File: src/rtl/dmem_arbiter.sv
`default_nettype none
// ============================================================================
// dmem_arbiter - shares a 1-cycle-latency data memory between the core (port 0)
// and a loader port (port 1); fixed priority with a port 1 starvation guard.
// Optional: DMEM_ARB_PERF_EN enables grant/conflict performance counters.
// Revision: 1.0
// ============================================================================
module dmem_arbiter #(
  parameter int ADDR_W       = 32,
  parameter int STARVE_LIMIT = 4,
  parameter int CNT_W        = 16
) (
  input  logic              clk,
  input  logic              rst,
  input  logic              m0_req_i,
  input  logic              m0_we_i,
  input  logic [3:0]        m0_be_i,
  input  logic [ADDR_W-1:0] m0_addr_i,
  input  logic [31:0]       m0_wdata_i,
  output logic              m0_gnt_o,
  output logic              m0_rvalid_o,
  output logic [31:0]       m0_rdata_o,
  input  logic              m1_req_i,
  input  logic              m1_we_i,
  input  logic [3:0]        m1_be_i,
  input  logic [ADDR_W-1:0] m1_addr_i,
  input  logic [31:0]       m1_wdata_i,
  output logic              m1_gnt_o,
  output logic              m1_rvalid_o,
  output logic [31:0]       m1_rdata_o,
  output logic              mem_req_o,
  output logic              mem_we_o,
  output logic [3:0]        mem_be_o,
  output logic [ADDR_W-1:0] mem_addr_o,
  output logic [31:0]       mem_wdata_o,
  input  logic [31:0]       mem_rdata_i,
  output logic [CNT_W-1:0]  perf_m0_cnt_o,
  output logic [CNT_W-1:0]  perf_m1_cnt_o,
  output logic [CNT_W-1:0]  perf_conflict_cnt_o
);

  localparam logic [3:0] LIMIT = 4'(STARVE_LIMIT);

  logic [3:0] starve_q, starve_d;
  logic       owner_q;
  logic       pend_q;
  logic       m1_win;

  // Port 1 wins when alone, or when it has been refused STARVE_LIMIT times.
  assign m1_win   = m1_req_i && (!m0_req_i || (starve_q == LIMIT));
  assign m1_gnt_o = m1_win;
  assign m0_gnt_o = m0_req_i && !m1_win;
  assign mem_req_o = m0_gnt_o | m1_gnt_o;

  assign mem_we_o    = m1_gnt_o ? m1_we_i    : m0_we_i;
  assign mem_be_o    = m1_gnt_o ? m1_be_i    : m0_be_i;
  assign mem_addr_o  = m1_gnt_o ? m1_addr_i  : m0_addr_i;
  assign mem_wdata_o = m1_gnt_o ? m1_wdata_i : m0_wdata_i;

  assign m0_rvalid_o = pend_q && !owner_q;
  assign m1_rvalid_o = pend_q &&  owner_q;
  assign m0_rdata_o  = m0_rvalid_o ? mem_rdata_i : 32'h0;
  assign m1_rdata_o  = m1_rvalid_o ? mem_rdata_i : 32'h0;

  always_comb begin
    starve_d = starve_q;
    if (m1_gnt_o) begin
      starve_d = 4'd0;
    end else if (m1_req_i && (starve_q < LIMIT)) begin
      starve_d = starve_q + 4'd1;
    end
  end

  always_ff @(posedge clk or posedge rst) begin
    if (rst) begin
      starve_q <= 4'd0;
      owner_q  <= 1'b0;
      pend_q   <= 1'b0;
    end else begin
      starve_q <= starve_d;
      owner_q  <= m1_gnt_o;
      pend_q   <= mem_req_o;
    end
  end

`ifdef DMEM_ARB_PERF_EN
  logic [CNT_W-1:0] perf_m0_q, perf_m1_q, perf_conf_q;

  always_ff @(posedge clk or posedge rst) begin
    if (rst) begin
      perf_m0_q   <= '0;
      perf_m1_q   <= '0;
      perf_conf_q <= '0;
    end else begin
      if (m0_gnt_o)             perf_m0_q   <= perf_m0_q + 1'b1;
      if (m1_gnt_o)             perf_m1_q   <= perf_m1_q + 1'b1;
      if (m0_req_i && m1_req_i) perf_conf_q <= perf_conf_q + 1'b1;
    end
  end

  assign perf_m0_cnt_o       = perf_m0_q;
  assign perf_m1_cnt_o       = perf_m1_q;
  assign perf_conflict_cnt_o = perf_conf_q;
`else
  assign perf_m0_cnt_o       = '0;
  assign perf_m1_cnt_o       = '0;
  assign perf_conflict_cnt_o = '0;
`endif

endmodule
`default_nettype wire

File: config.mk
export PLATFORM = ihp-sg13g2
export DESIGN_NAME = dmem_arbiter
export DESIGN_NICKNAME = d
export VERILOG_FILES = /design/src/rtl/dmem_arbiter.sv
export SDC_FILE = /design/constraint.sdc
export NUM_CORES = 1
export LEC_CHECK = 0
export BUFFER_PORTS_ARGS = -buffer_cell sg13g2_buf_4
export CAP_MARGIN = 5
export CORE_MARGIN = 30
export CORE_UTILIZATION = 27
export CTS_CLUSTER_SIZE = 7
export DETAILED_ROUTE_END_ITERATION = 10
export PLACE_DENSITY = 0.78
export SLEW_MARGIN = 20
export SYNTH_ARGS = -nofsm -noshare
export SYNTH_HDL_FRONTEND = slang
export SYNTH_SLANG_ARGS = --single-unit
export TNS_END_PERCENT = 50
File: constraint.sdc
create_clock -name clk -period 0.9 [get_ports clk]
set_input_delay 0.135 -clock clk [delete_from_list [all_inputs] [get_ports clk]]
set_output_delay 0.135 -clock clk [all_outputs]
set_load 0.02 [all_outputs]
==> flow_summary.ini, run 1 <==
[finish]
final_cell_mix = 217 x buf_4, 119 x buf_8, 69 x mux2_2
fin_cells = 576
syn_to_final_growth_pct = 189
mostFrequentLayoutCell = buf_4
n_antenna_cell = 0
num-fill-cells = 395
final_core_util_pct = 80.5
drive_above_1_share_pct = 74.8
nNetsFinal = 751

[timing]
fin_crit_ns = 1.26
slew_headroom_pct = 92.9
worstMarginPinSlew_ns = 0.177
finalWorstSetupSlack_ns = -0.363
setup_viol = 129
min_period_over_period_pct = 140
finalMaxSlewViolations = 0
drv_fanout = 0
final.setup_skew_ns = 0.00210
hold_violations = 0
fmax_mhz = 792
grt_setup_unrepaired = true

[global_routing]
grt_pass1_wl_um = 35100
grt_antenna_before_repair = 0
grt_overflow = 0
track_usage_pct = 12.4
grt_pass1_vias = 3163
grt_max_degree = 9

[die]
taps = 0
ios = 360
fp.dieH_um = 169
num_rows = 28
start_util_pct = 27.8
die_w_um = 169
die_area_sq_um = 28400
core_area_sq_um = 11400

[clock_tree]
ctsHoldBuffers = 0
clock_path_buffers = 2
clk_pin_slew_worst_paths_ns = 0.03
cts-root-buf = buf_4
htreeDepth = 1
numCtsBuffers = 3
cts_tree = done
cts_sinks = 6
clock_latency_ns = 0.16

[routing]
via_count = 2713
drtIter0Drc = 141
vias_per_cell = 4.71
drt-total-wl_um = 27600
ant_nets = 0
wl_per_cell_um = 47.9
wl_metal3_um = 15700
drc = 0
wl_metal2_um = 11600
metal4_length_um = 293
first_pass_iters = 4

[power]
p_leak_nw = 301
max-vdd-ir-drop_uv = 6830
fin_total_pwr_mw = 3.37
cellPowerDensity_nw_per_um2 = 366

[placed_design]
place_congestion = 0.755
dp_hpwl_um = 23500
dp.cells = 563
numPortBuffers = 311

[worst_setup_path]
path_cells = nor2_2, nand3_1, a21o_2, buf_8, buf_8, mux2_2, buf_8
worstSetupStartpointType = register
crit_type = register to output pin
required_ns = 0.76
crit_path_end_kind = output pin
cp_data_arrival_time_ns = 1.13
critPathMaxStageDelay_ns = 0.19
crit_path_top_delay_cell = dfrbpq_2
ff2ff_path_depth = 6
crit_path_max_fanout = 7
cpMostUsedCell = buf_8

[yosys]
ys_seq_area_share_pct = 9.24
syn_area_per_cell_sq_um = 13.6
netlist_area_sq_um = 3180
ys_types = 24
ys_warn_count = 1
ys_ff_latch = 6
syn_inst = 234

[min_path]
hp-class = input pin to register
hold_depth = 3

[outcome]
status = finished, violations left
failed_checks = setup timing

[run]
maxCapViolCount = 0
[repair_timing]
| item | CTS | global route |
|---|---|---|
| endpoints found under the setup margin | 136 | 140 |
| resized for setup | 112 | 36 |
| setup buffers | 12 | 2 |
| pin swaps | 29 | 17 |
[power by group]
group          switching (mW)  internal, mW
clock                  0.0702         0.134
combinational            1.05          1.67
sequential             0.0186         0.421
total                    1.14          2.23
[worst paths after layout]
kind | startpoint | to | slack, ns
worst max-delay path | starve_q[3] | mem_wdata_o[28] | -0.36
worst min-delay path | m1_req_i | starve_q[2] | 0.31
worst max register to register | starve_q[3] | owner_q | 0.02
worst min register to register | starve_q[3] | starve_q[3] | 0.44
max in group asynchronous | rst | starve_q[0] | 0.56
min in group asynchronous | rst | starve_q[1] | 0.32
[metrics by stage]
step	setup TNS [ns]	setup WS, ns	instance area [sq um]	hold WS [ns]
after CTS	-29.10	-0.373	8960	0.293
after global placement	-11.34	-0.211	7830	0.391
after global routing	-35.96	-0.440	9200	0.320
after detailed placement	-11.92	-0.224	7830	0.415
final	-28.20	-0.363	9200	0.314
after floorplan	-3.94	-0.0571	3650	0.209
[cell usage after synthesis (all sizes together)]
cell / instances / area share (%)
o21ai: 3 / 0.86
buf: 64 / 24
nand3b: 1 / 0.40
a22oi: 1 / 0.34
nand4: 1 / 0.34
nand3: 1 / 0.29
nor2: 3 / 0.80
and2: 67 / 19
tielo: 1 / 0.23
mux2: 70 / 40
a21o: 2 / 0.86
inv: 6 / 1.2
or2: 1 / 0.29
nor2b: 2 / 0.57
nor4: 1 / 0.34
dfrbpq: 6 / 9.2
nand2b: 1 / 0.29
nand2: 1 / 0.23
nor3: 1 / 0.29
a21oi: 1 / 0.29
[registers in the layout, summed over array words and instances (netlist names)]
register,count
owner_q,1
pend_q,1
starve_q,4
[layout make-up]
cell class | count | area [sq um] | share of cell area [%]
Tie cell | 48 | 348 | 3.79
Timing Repair Buffer | 355 | 6240 | 67.9
Inverter | 6 | 39.9 | 0.434
Clock buffer | 4 | 50.8 | 0.552
Sequential cell | 6 | 299 | 3.26
Multi-Input combinational cell | 157 | 2220 | 24.1
[metal layers]
metal / track usage, % / vias to the layer above / part of all wire, %
Metal4: 0.284 / 0 / 1.1
Metal1: - / 1367 / -
Metal5: 0 / - / 0
Metal3: 25.5 / 32 / 57
Metal2: 23.6 / 1314 / 42
[kinds of logic (layout without fill, tap and decap cells)]
logic type | Yosys count | after routing | synth area share, %
buf+inv | 70 | 365 | 25.4
compound gates | 7 | 7 | 2.34
other cells | 1 | 48 | 0.228
flops | 6 | 6 | 9.24
mux | 70 | 70 | 39.9
simple gates | 80 | 80 | 22.9
[critical path, delay by kind of cell (launching register included)]
kind	cells	cell delay, ns
buffers and inverters	3	0.30
flip-flops	1	0.19
AO/OA/AOI/OAI	1	0.19
multiplexers	1	0.16
AND/OR/NAND/NOR	2	0.13
Power figures use the tool's default switching activity.
==> run 2, diff against run 1 <==
--- a/config.mk
+++ b/config.mk
@@ -8,10 +8,12 @@
 export BUFFER_PORTS_ARGS = -buffer_cell sg13g2_buf_4
 export CAP_MARGIN = 5
 export CORE_MARGIN = 30
-export CORE_UTILIZATION = 27
+export CORE_UTILIZATION = 28
+export CTS_BUF_LIST = sg13g2_buf_4
+export CTS_CLUSTER_DIAMETER = 50
 export CTS_CLUSTER_SIZE = 7
 export DETAILED_ROUTE_END_ITERATION = 10
-export PLACE_DENSITY = 0.78
+export PLACE_DENSITY = 0.81
 export SLEW_MARGIN = 20
 export SYNTH_ARGS = -nofsm -noshare
 export SYNTH_HDL_FRONTEND = slang
==> run 2 against run 1 <==
Net effect: the run still ends with setup timing unresolved; register-to-register slack got worse by 0.09 ns; clock-buffer cell count decreased by 1; die area fell by 2.3%; clock skew down 0.00075 ns; critical path depth is the same; largest power group unchanged.
==> flow_summary.ini, run 2 (same netlist as run 1, synthesis figures left out) <==
[outcome]
status = finished, violations left
failed_checks = setup timing

[finish]
nNetsFinal = 747
mostFrequentLayoutCell = buf_4
final_cell_mix = 211 x buf_4, 119 x buf_8, 69 x mux2_2
drive_above_1_share_pct = 74.8
num-fill-cells = 363
largest-register = starve_q
n_antenna_cell = 0
reg.largest.list = starve_q (4), owner_q (1), pend_q (1)
seq_area_sq_um = 299
largest_reg_flops = 4
multi_input_area_sq_um = 2230
syn_to_final_growth_pct = 187

[clock_tree]
clock_path_buffers = 2
cts_tree = done
ctsHoldBuffers = 0
numCtsBuffers = 3
cts_sinks = 6
cts-root-buf = buf_4
htreeDepth = 1
clock_latency_ns = 0.16
clk_pin_slew_worst_paths_ns = 0.03

[timing]
worstMarginPinSlew_ns = 0.177
hold_violations = 0
fin_hold_ws_ns = 0.295
fmax_mhz = 805
drv_fanout = 0
setup_viol = 128
fin_crit_ns = 1.24
min_period_over_period_pct = 138
finalMaxSlewViolations = 0
grt_setup_unrepaired = true
final.setup_skew_ns = 0.00136
slew_headroom_pct = 92.9
finalWorstSetupSlack_ns = -0.342

[worst_setup_path]
crit_path_end_kind = output pin
worstSetupStartpointType = register
crit_path_max_fanout = 8
cpMostUsedCell = buf_8
worstReg2RegStart = starve_q[3]
crit_type = register to output pin
reg2reg_slack_ns = -0.07
ff2ff_path_depth = 8
crit_path_top_delay_cell = dfrbpq_2
critPathMaxStageDelay_ns = 0.18
required_ns = 0.76
path_cells = nor2_2, nand3_1, a21o_2, buf_8, buf_16, mux2_2, buf_8
r2r-end = owner_q
cp_data_arrival_time_ns = 1.11

[global_routing]
grt_antenna_before_repair = 0
grt_max_degree = 9
grt_pass1_vias = 3028
track_usage_pct = 11.9
grt_overflow = 0
grt_pass1_wl_um = 33300

[routing]
wl_metal2_um = 12000
drc = 0
ant_nets = 0
via_count = 2761
wl_per_cell_um = 47.1
top_layer = Metal4
drt-total-wl_um = 26900
metal4_length_um = 171
wl_metal3_um = 14700
drtIter0Drc = 134
first_pass_iters = 4
vias_per_cell = 4.83

[min_path]
holdPathEnd = starve_q[2]
hold_depth = 3
hp-class = input pin to register
min_from = m1_req_i

[die]
die_area_sq_um = 27800
fp.dieH_um = 167
ios = 360
start_util_pct = 28.3
die_w_um = 167
num_rows = 28
taps = 0
core_area_sq_um = 11200

[power]
cellPowerDensity_nw_per_um2 = 367
p_leak_nw = 296
max-vdd-ir-drop_uv = 12500

[placed_design]
numPortBuffers = 311
dp_hpwl_um = 21700
post-place-ws_ns = -0.221
place_congestion = 0.723

[run]
maxCapViolCount = 0
## run 2: power breakdown
part           total, mW  internal [mW]  switching, mW
sequential         0.438          0.421         0.0173
clock              0.194          0.125         0.0694
combinational       2.72           1.66           1.06
## run 2: metrics by stage
| stage | total power, mW | setup TNS, ns | cells | cell area (sq um) | util, % |
|---|---|---|---|---|---|
| after detailed placement | 2.54 | -12.06 | 564 | 7790 | 69.3 |
| after global placement | 2.51 | -10.50 | 564 | 7790 | 69.3 |
| after global routing | 3.47 | -32.90 | 572 | 9130 | 81.3 |
| final | 3.35 | -27.18 | 572 | 9130 | 81.3 |
| after CTS | 3.20 | -28.35 | 571 | 8900 | 79.3 |
| after floorplan | 1.53 | -3.94 | 281 | 3650 | - |
## run 2: routing by layer
layer	up-vias	global-route usage (%)
Metal5	-	0
Metal4	0	0
Metal3	30	23.8
Metal2	1373	23.8
Metal1	1358	-
## run 2: final cells by class
cell class | count | area share [%]
repair buffers | 351 | 67.5
inverters | 6 | 0.437
multi-input cells | 157 | 24.4
flip-flops and latches | 6 | 3.28
clock buffers | 3 | 0.477
tie cells | 48 | 3.82
clock inverters | 1 | 0.0596
## run 2: timing repair
| item | in CTS | in global routing |
|---|---|---|
| setup buffers | 3 | 1 |
| setup endpoints to repair | 136 | 139 |
| pin swaps | 33 | 15 |
| resized for setup | 124 | 30 |
## run 2: worst max-delay path, delay by kind of cell (launching register included)
family	cells	cell delay, ns
DFF	1	0.18
muxes	1	0.16
AOI/OAI and AO/OA	1	0.17
buffers and inverters	3	0.27
and+or+nand+nor	2	0.15
## run 2: how the worst max path moves through the flow
stage | startpoint | endpoint | slack, ns | cells past startpoint
global route | starve_q[3] | mem_we_o | -0.39 | 7
finish | starve_q[3] | mem_we_o | -0.34 | 7
CTS | starve_q[3] | mem_addr_o[12] | -0.36 | 7
global placement | starve_q[1] | mem_wdata_o[14] | -0.19 | 7
floorplan | starve_q[1] | mem_addr_o[0] | -0.06 | 6
detailed placement | starve_q[1] | mem_wdata_o[13] | -0.22 | 7
==> run 3, diff against run 2 <==
==> constraint.sdc (replaced) <==
create_clock -name clk -period 0.9 [get_ports clk]
set_input_delay 0.09 -clock clk [delete_from_list [all_inputs] [get_ports clk]]
set_output_delay 0.09 -clock clk [all_outputs]
set_load 0.02 [all_outputs]
==> run 3 against run 2 <==
Net effect: the flow still finishes with violations (setup timing); register-to-register slack better by 0.06 ns; fmax is 1.6% higher; sequential share of layout area about the same; sequential cell count stayed put; hold slack got worse by 0.038 ns; combinational power about the same; cell count fell by 0.52%; critical endpoint is now mem_wdata_o[31]; largest power group unchanged.
==> flow_summary.ini, run 3 (same netlist as run 1, synthesis figures left out) <==
[worst_setup_path]
reg2reg_slack_ns = -0.01
ff2ff_path_depth = 7
required_ns = 0.81
worstSetupStartpointType = register
worstReg2RegStart = starve_q[3]
path_cells = nor2_2, nand3_1, a21o_2, buf_8, buf_2, mux2_2, buf_8
r2r-end = owner_q
cp.buffers_inverters = 3
path_delay_family = buffers and inverters
crit_type = register to output pin
critPathMaxStageDelay_ns = 0.19
cp_data_arrival_time_ns = 1.13
cpMostUsedCell = buf_8
crit_path_top_delay_cell = dfrbpq_2
crit_path_end_kind = output pin
crit_path_max_fanout = 8

[finish]
largest-register = starve_q
mostFrequentLayoutCell = buf_4
num-fill-cells = 362
nNetsFinal = 744
drive_above_1_share_pct = 74.0
reg.largest.list = starve_q (4), owner_q (1), pend_q (1)
largest_reg_flops = 4
syn_to_final_growth_pct = 187
final_cell_mix = 213 x buf_4, 117 x buf_8, 69 x mux2_2
n_antenna_cell = 0

[min_path]
hold_depth = 3
hp-class = input pin to register
holdPathEnd = starve_q[2]
min_from = m1_req_i

[power]
max-vdd-ir-drop_uv = 8690
p_leak_nw = 297
cellPowerDensity_nw_per_um2 = 367

[timing]
finalMaxSlewViolations = 0
drv_fanout = 0
fin_tns_setup_ns = -23.91
setup_viol = 124
hold_violations = 0
finalWorstSetupSlack_ns = -0.322
worstMarginPinSlew_ns = 0.173
grt_setup_unrepaired = true
fmax_mhz = 818
fin_crit_ns = 1.22
final.setup_skew_ns = 0.000839
min_period_over_period_pct = 136
slew_headroom_pct = 93.1

[die]
fp.dieH_um = 167
die_area_sq_um = 27800
start_util_pct = 28.3
die_w_um = 167
core_area_sq_um = 11200
taps = 0
ios = 360
num_rows = 28

[clock_tree]
cts_sinks = 6
cts_tree = done
ctsHoldBuffers = 0
clock_path_buffers = 2
clk_pin_slew_worst_paths_ns = 0.03
cts-root-buf = buf_4
htreeDepth = 1
clock_latency_ns = 0.16
numCtsBuffers = 3

[global_routing]
grt_overflow = 0
track_usage_pct = 12.0
grt_pass1_wl_um = 33800
grt_antenna_before_repair = 0
grt_max_degree = 9
grt_pass1_vias = 2997

[placed_design]
numPortBuffers = 311
place_congestion = 0.713
post-place-ws_ns = -0.160
dp_hpwl_um = 21900

[routing]
wl_per_cell_um = 47.7
drt-total-wl_um = 27100
first_pass_iters = 4
ant_nets = 0
drc = 0
drtIter0Drc = 98
vias_per_cell = 4.83
via_count = 2746

[run]
maxCapViolCount = 0

[outcome]
status = finished, violations left
failed_checks = setup timing
==> run 3: changes by cell type in the layout (fill, tap and decap cells not counted), sizes merged <==
cell,delta
buf,-3
==> run 3: worst reg2reg max path: stages (launching register included) <==
cell and delay, ns:
dfrbpq_2 0.19, nor2_2 0.06, nand3_1 0.08, a21o_2 0.18, buf_8 0.12, buf_8 0.09, inv_2 0.03, buf_1 0.06
==> run 3: power breakdown <==
part | switching, mW | internal [mW]
sequential | 0.0172 | 0.423
combinational | 1.06 | 1.66
clock | 0.0688 | 0.125
total | 1.15 | 2.21
==> run 3: worst max-delay path by stage <==
stage	start	end	slack [ns]	cells after the start
2_1_floorplan	starve_q[1]	mem_addr_o[0]	-0.01	6
3_3_place_gp	starve_q[1]	mem_wdata_o[3]	-0.13	7
3_5_place_dp	starve_q[1]	mem_be_o[2]	-0.16	7
4_1_cts	starve_q[3]	mem_wdata_o[16]	-0.30	7
5_1_grt	starve_q[3]	mem_addr_o[24]	-0.36	7
6_report	starve_q[3]	mem_wdata_o[31]	-0.32	7
==> run 3: metal layers <==
layer | wire, um | GRT usage (%) | part of all wire [%]
Metal4 | 119 | 0.0319 | 0.44
Metal2 | 12200 | 24.5 | 45
Metal5 | 0 | 0 | 0
Metal3 | 14800 | 23.6 | 55
==> run 3: stage by stage <==
| step | power, mW | instances | instance area, sq um | utilization (%) | hold slack, ns |
|---|---|---|---|---|---|
| after floorplan | 1.53 | 281 | 3650 | - | 0.164 |
| after global placement | 2.52 | 561 | 7810 | 69.5 | 0.384 |
| after detailed placement | 2.55 | 561 | 7810 | 69.5 | 0.385 |
| after CTS | 3.12 | 568 | 8760 | 78.0 | 0.247 |
| after global routing | 3.46 | 569 | 9140 | 81.4 | 0.265 |
| final | 3.36 | 569 | 9140 | 81.4 | 0.257 |
==> run 3: repair_timing <==
action / CTS / global route
endpoints found under the setup margin: 131 / 133
resized for setup: 104 / 41
setup buffers: 3 / 1
pin swaps: 17 / 28
==> run 3: cell type report <==
type	count	area (sq um)	share of cell area, %
repair buffers	348	6200	67.8
multi-input cells	157	2200	24.1
tie cells	48	348	3.81
flip-flops and latches	6	301	3.29
clock buffers	3	43.5	0.476
inverters	6	39.9	0.437
clock inverters	1	5.44	0.0595
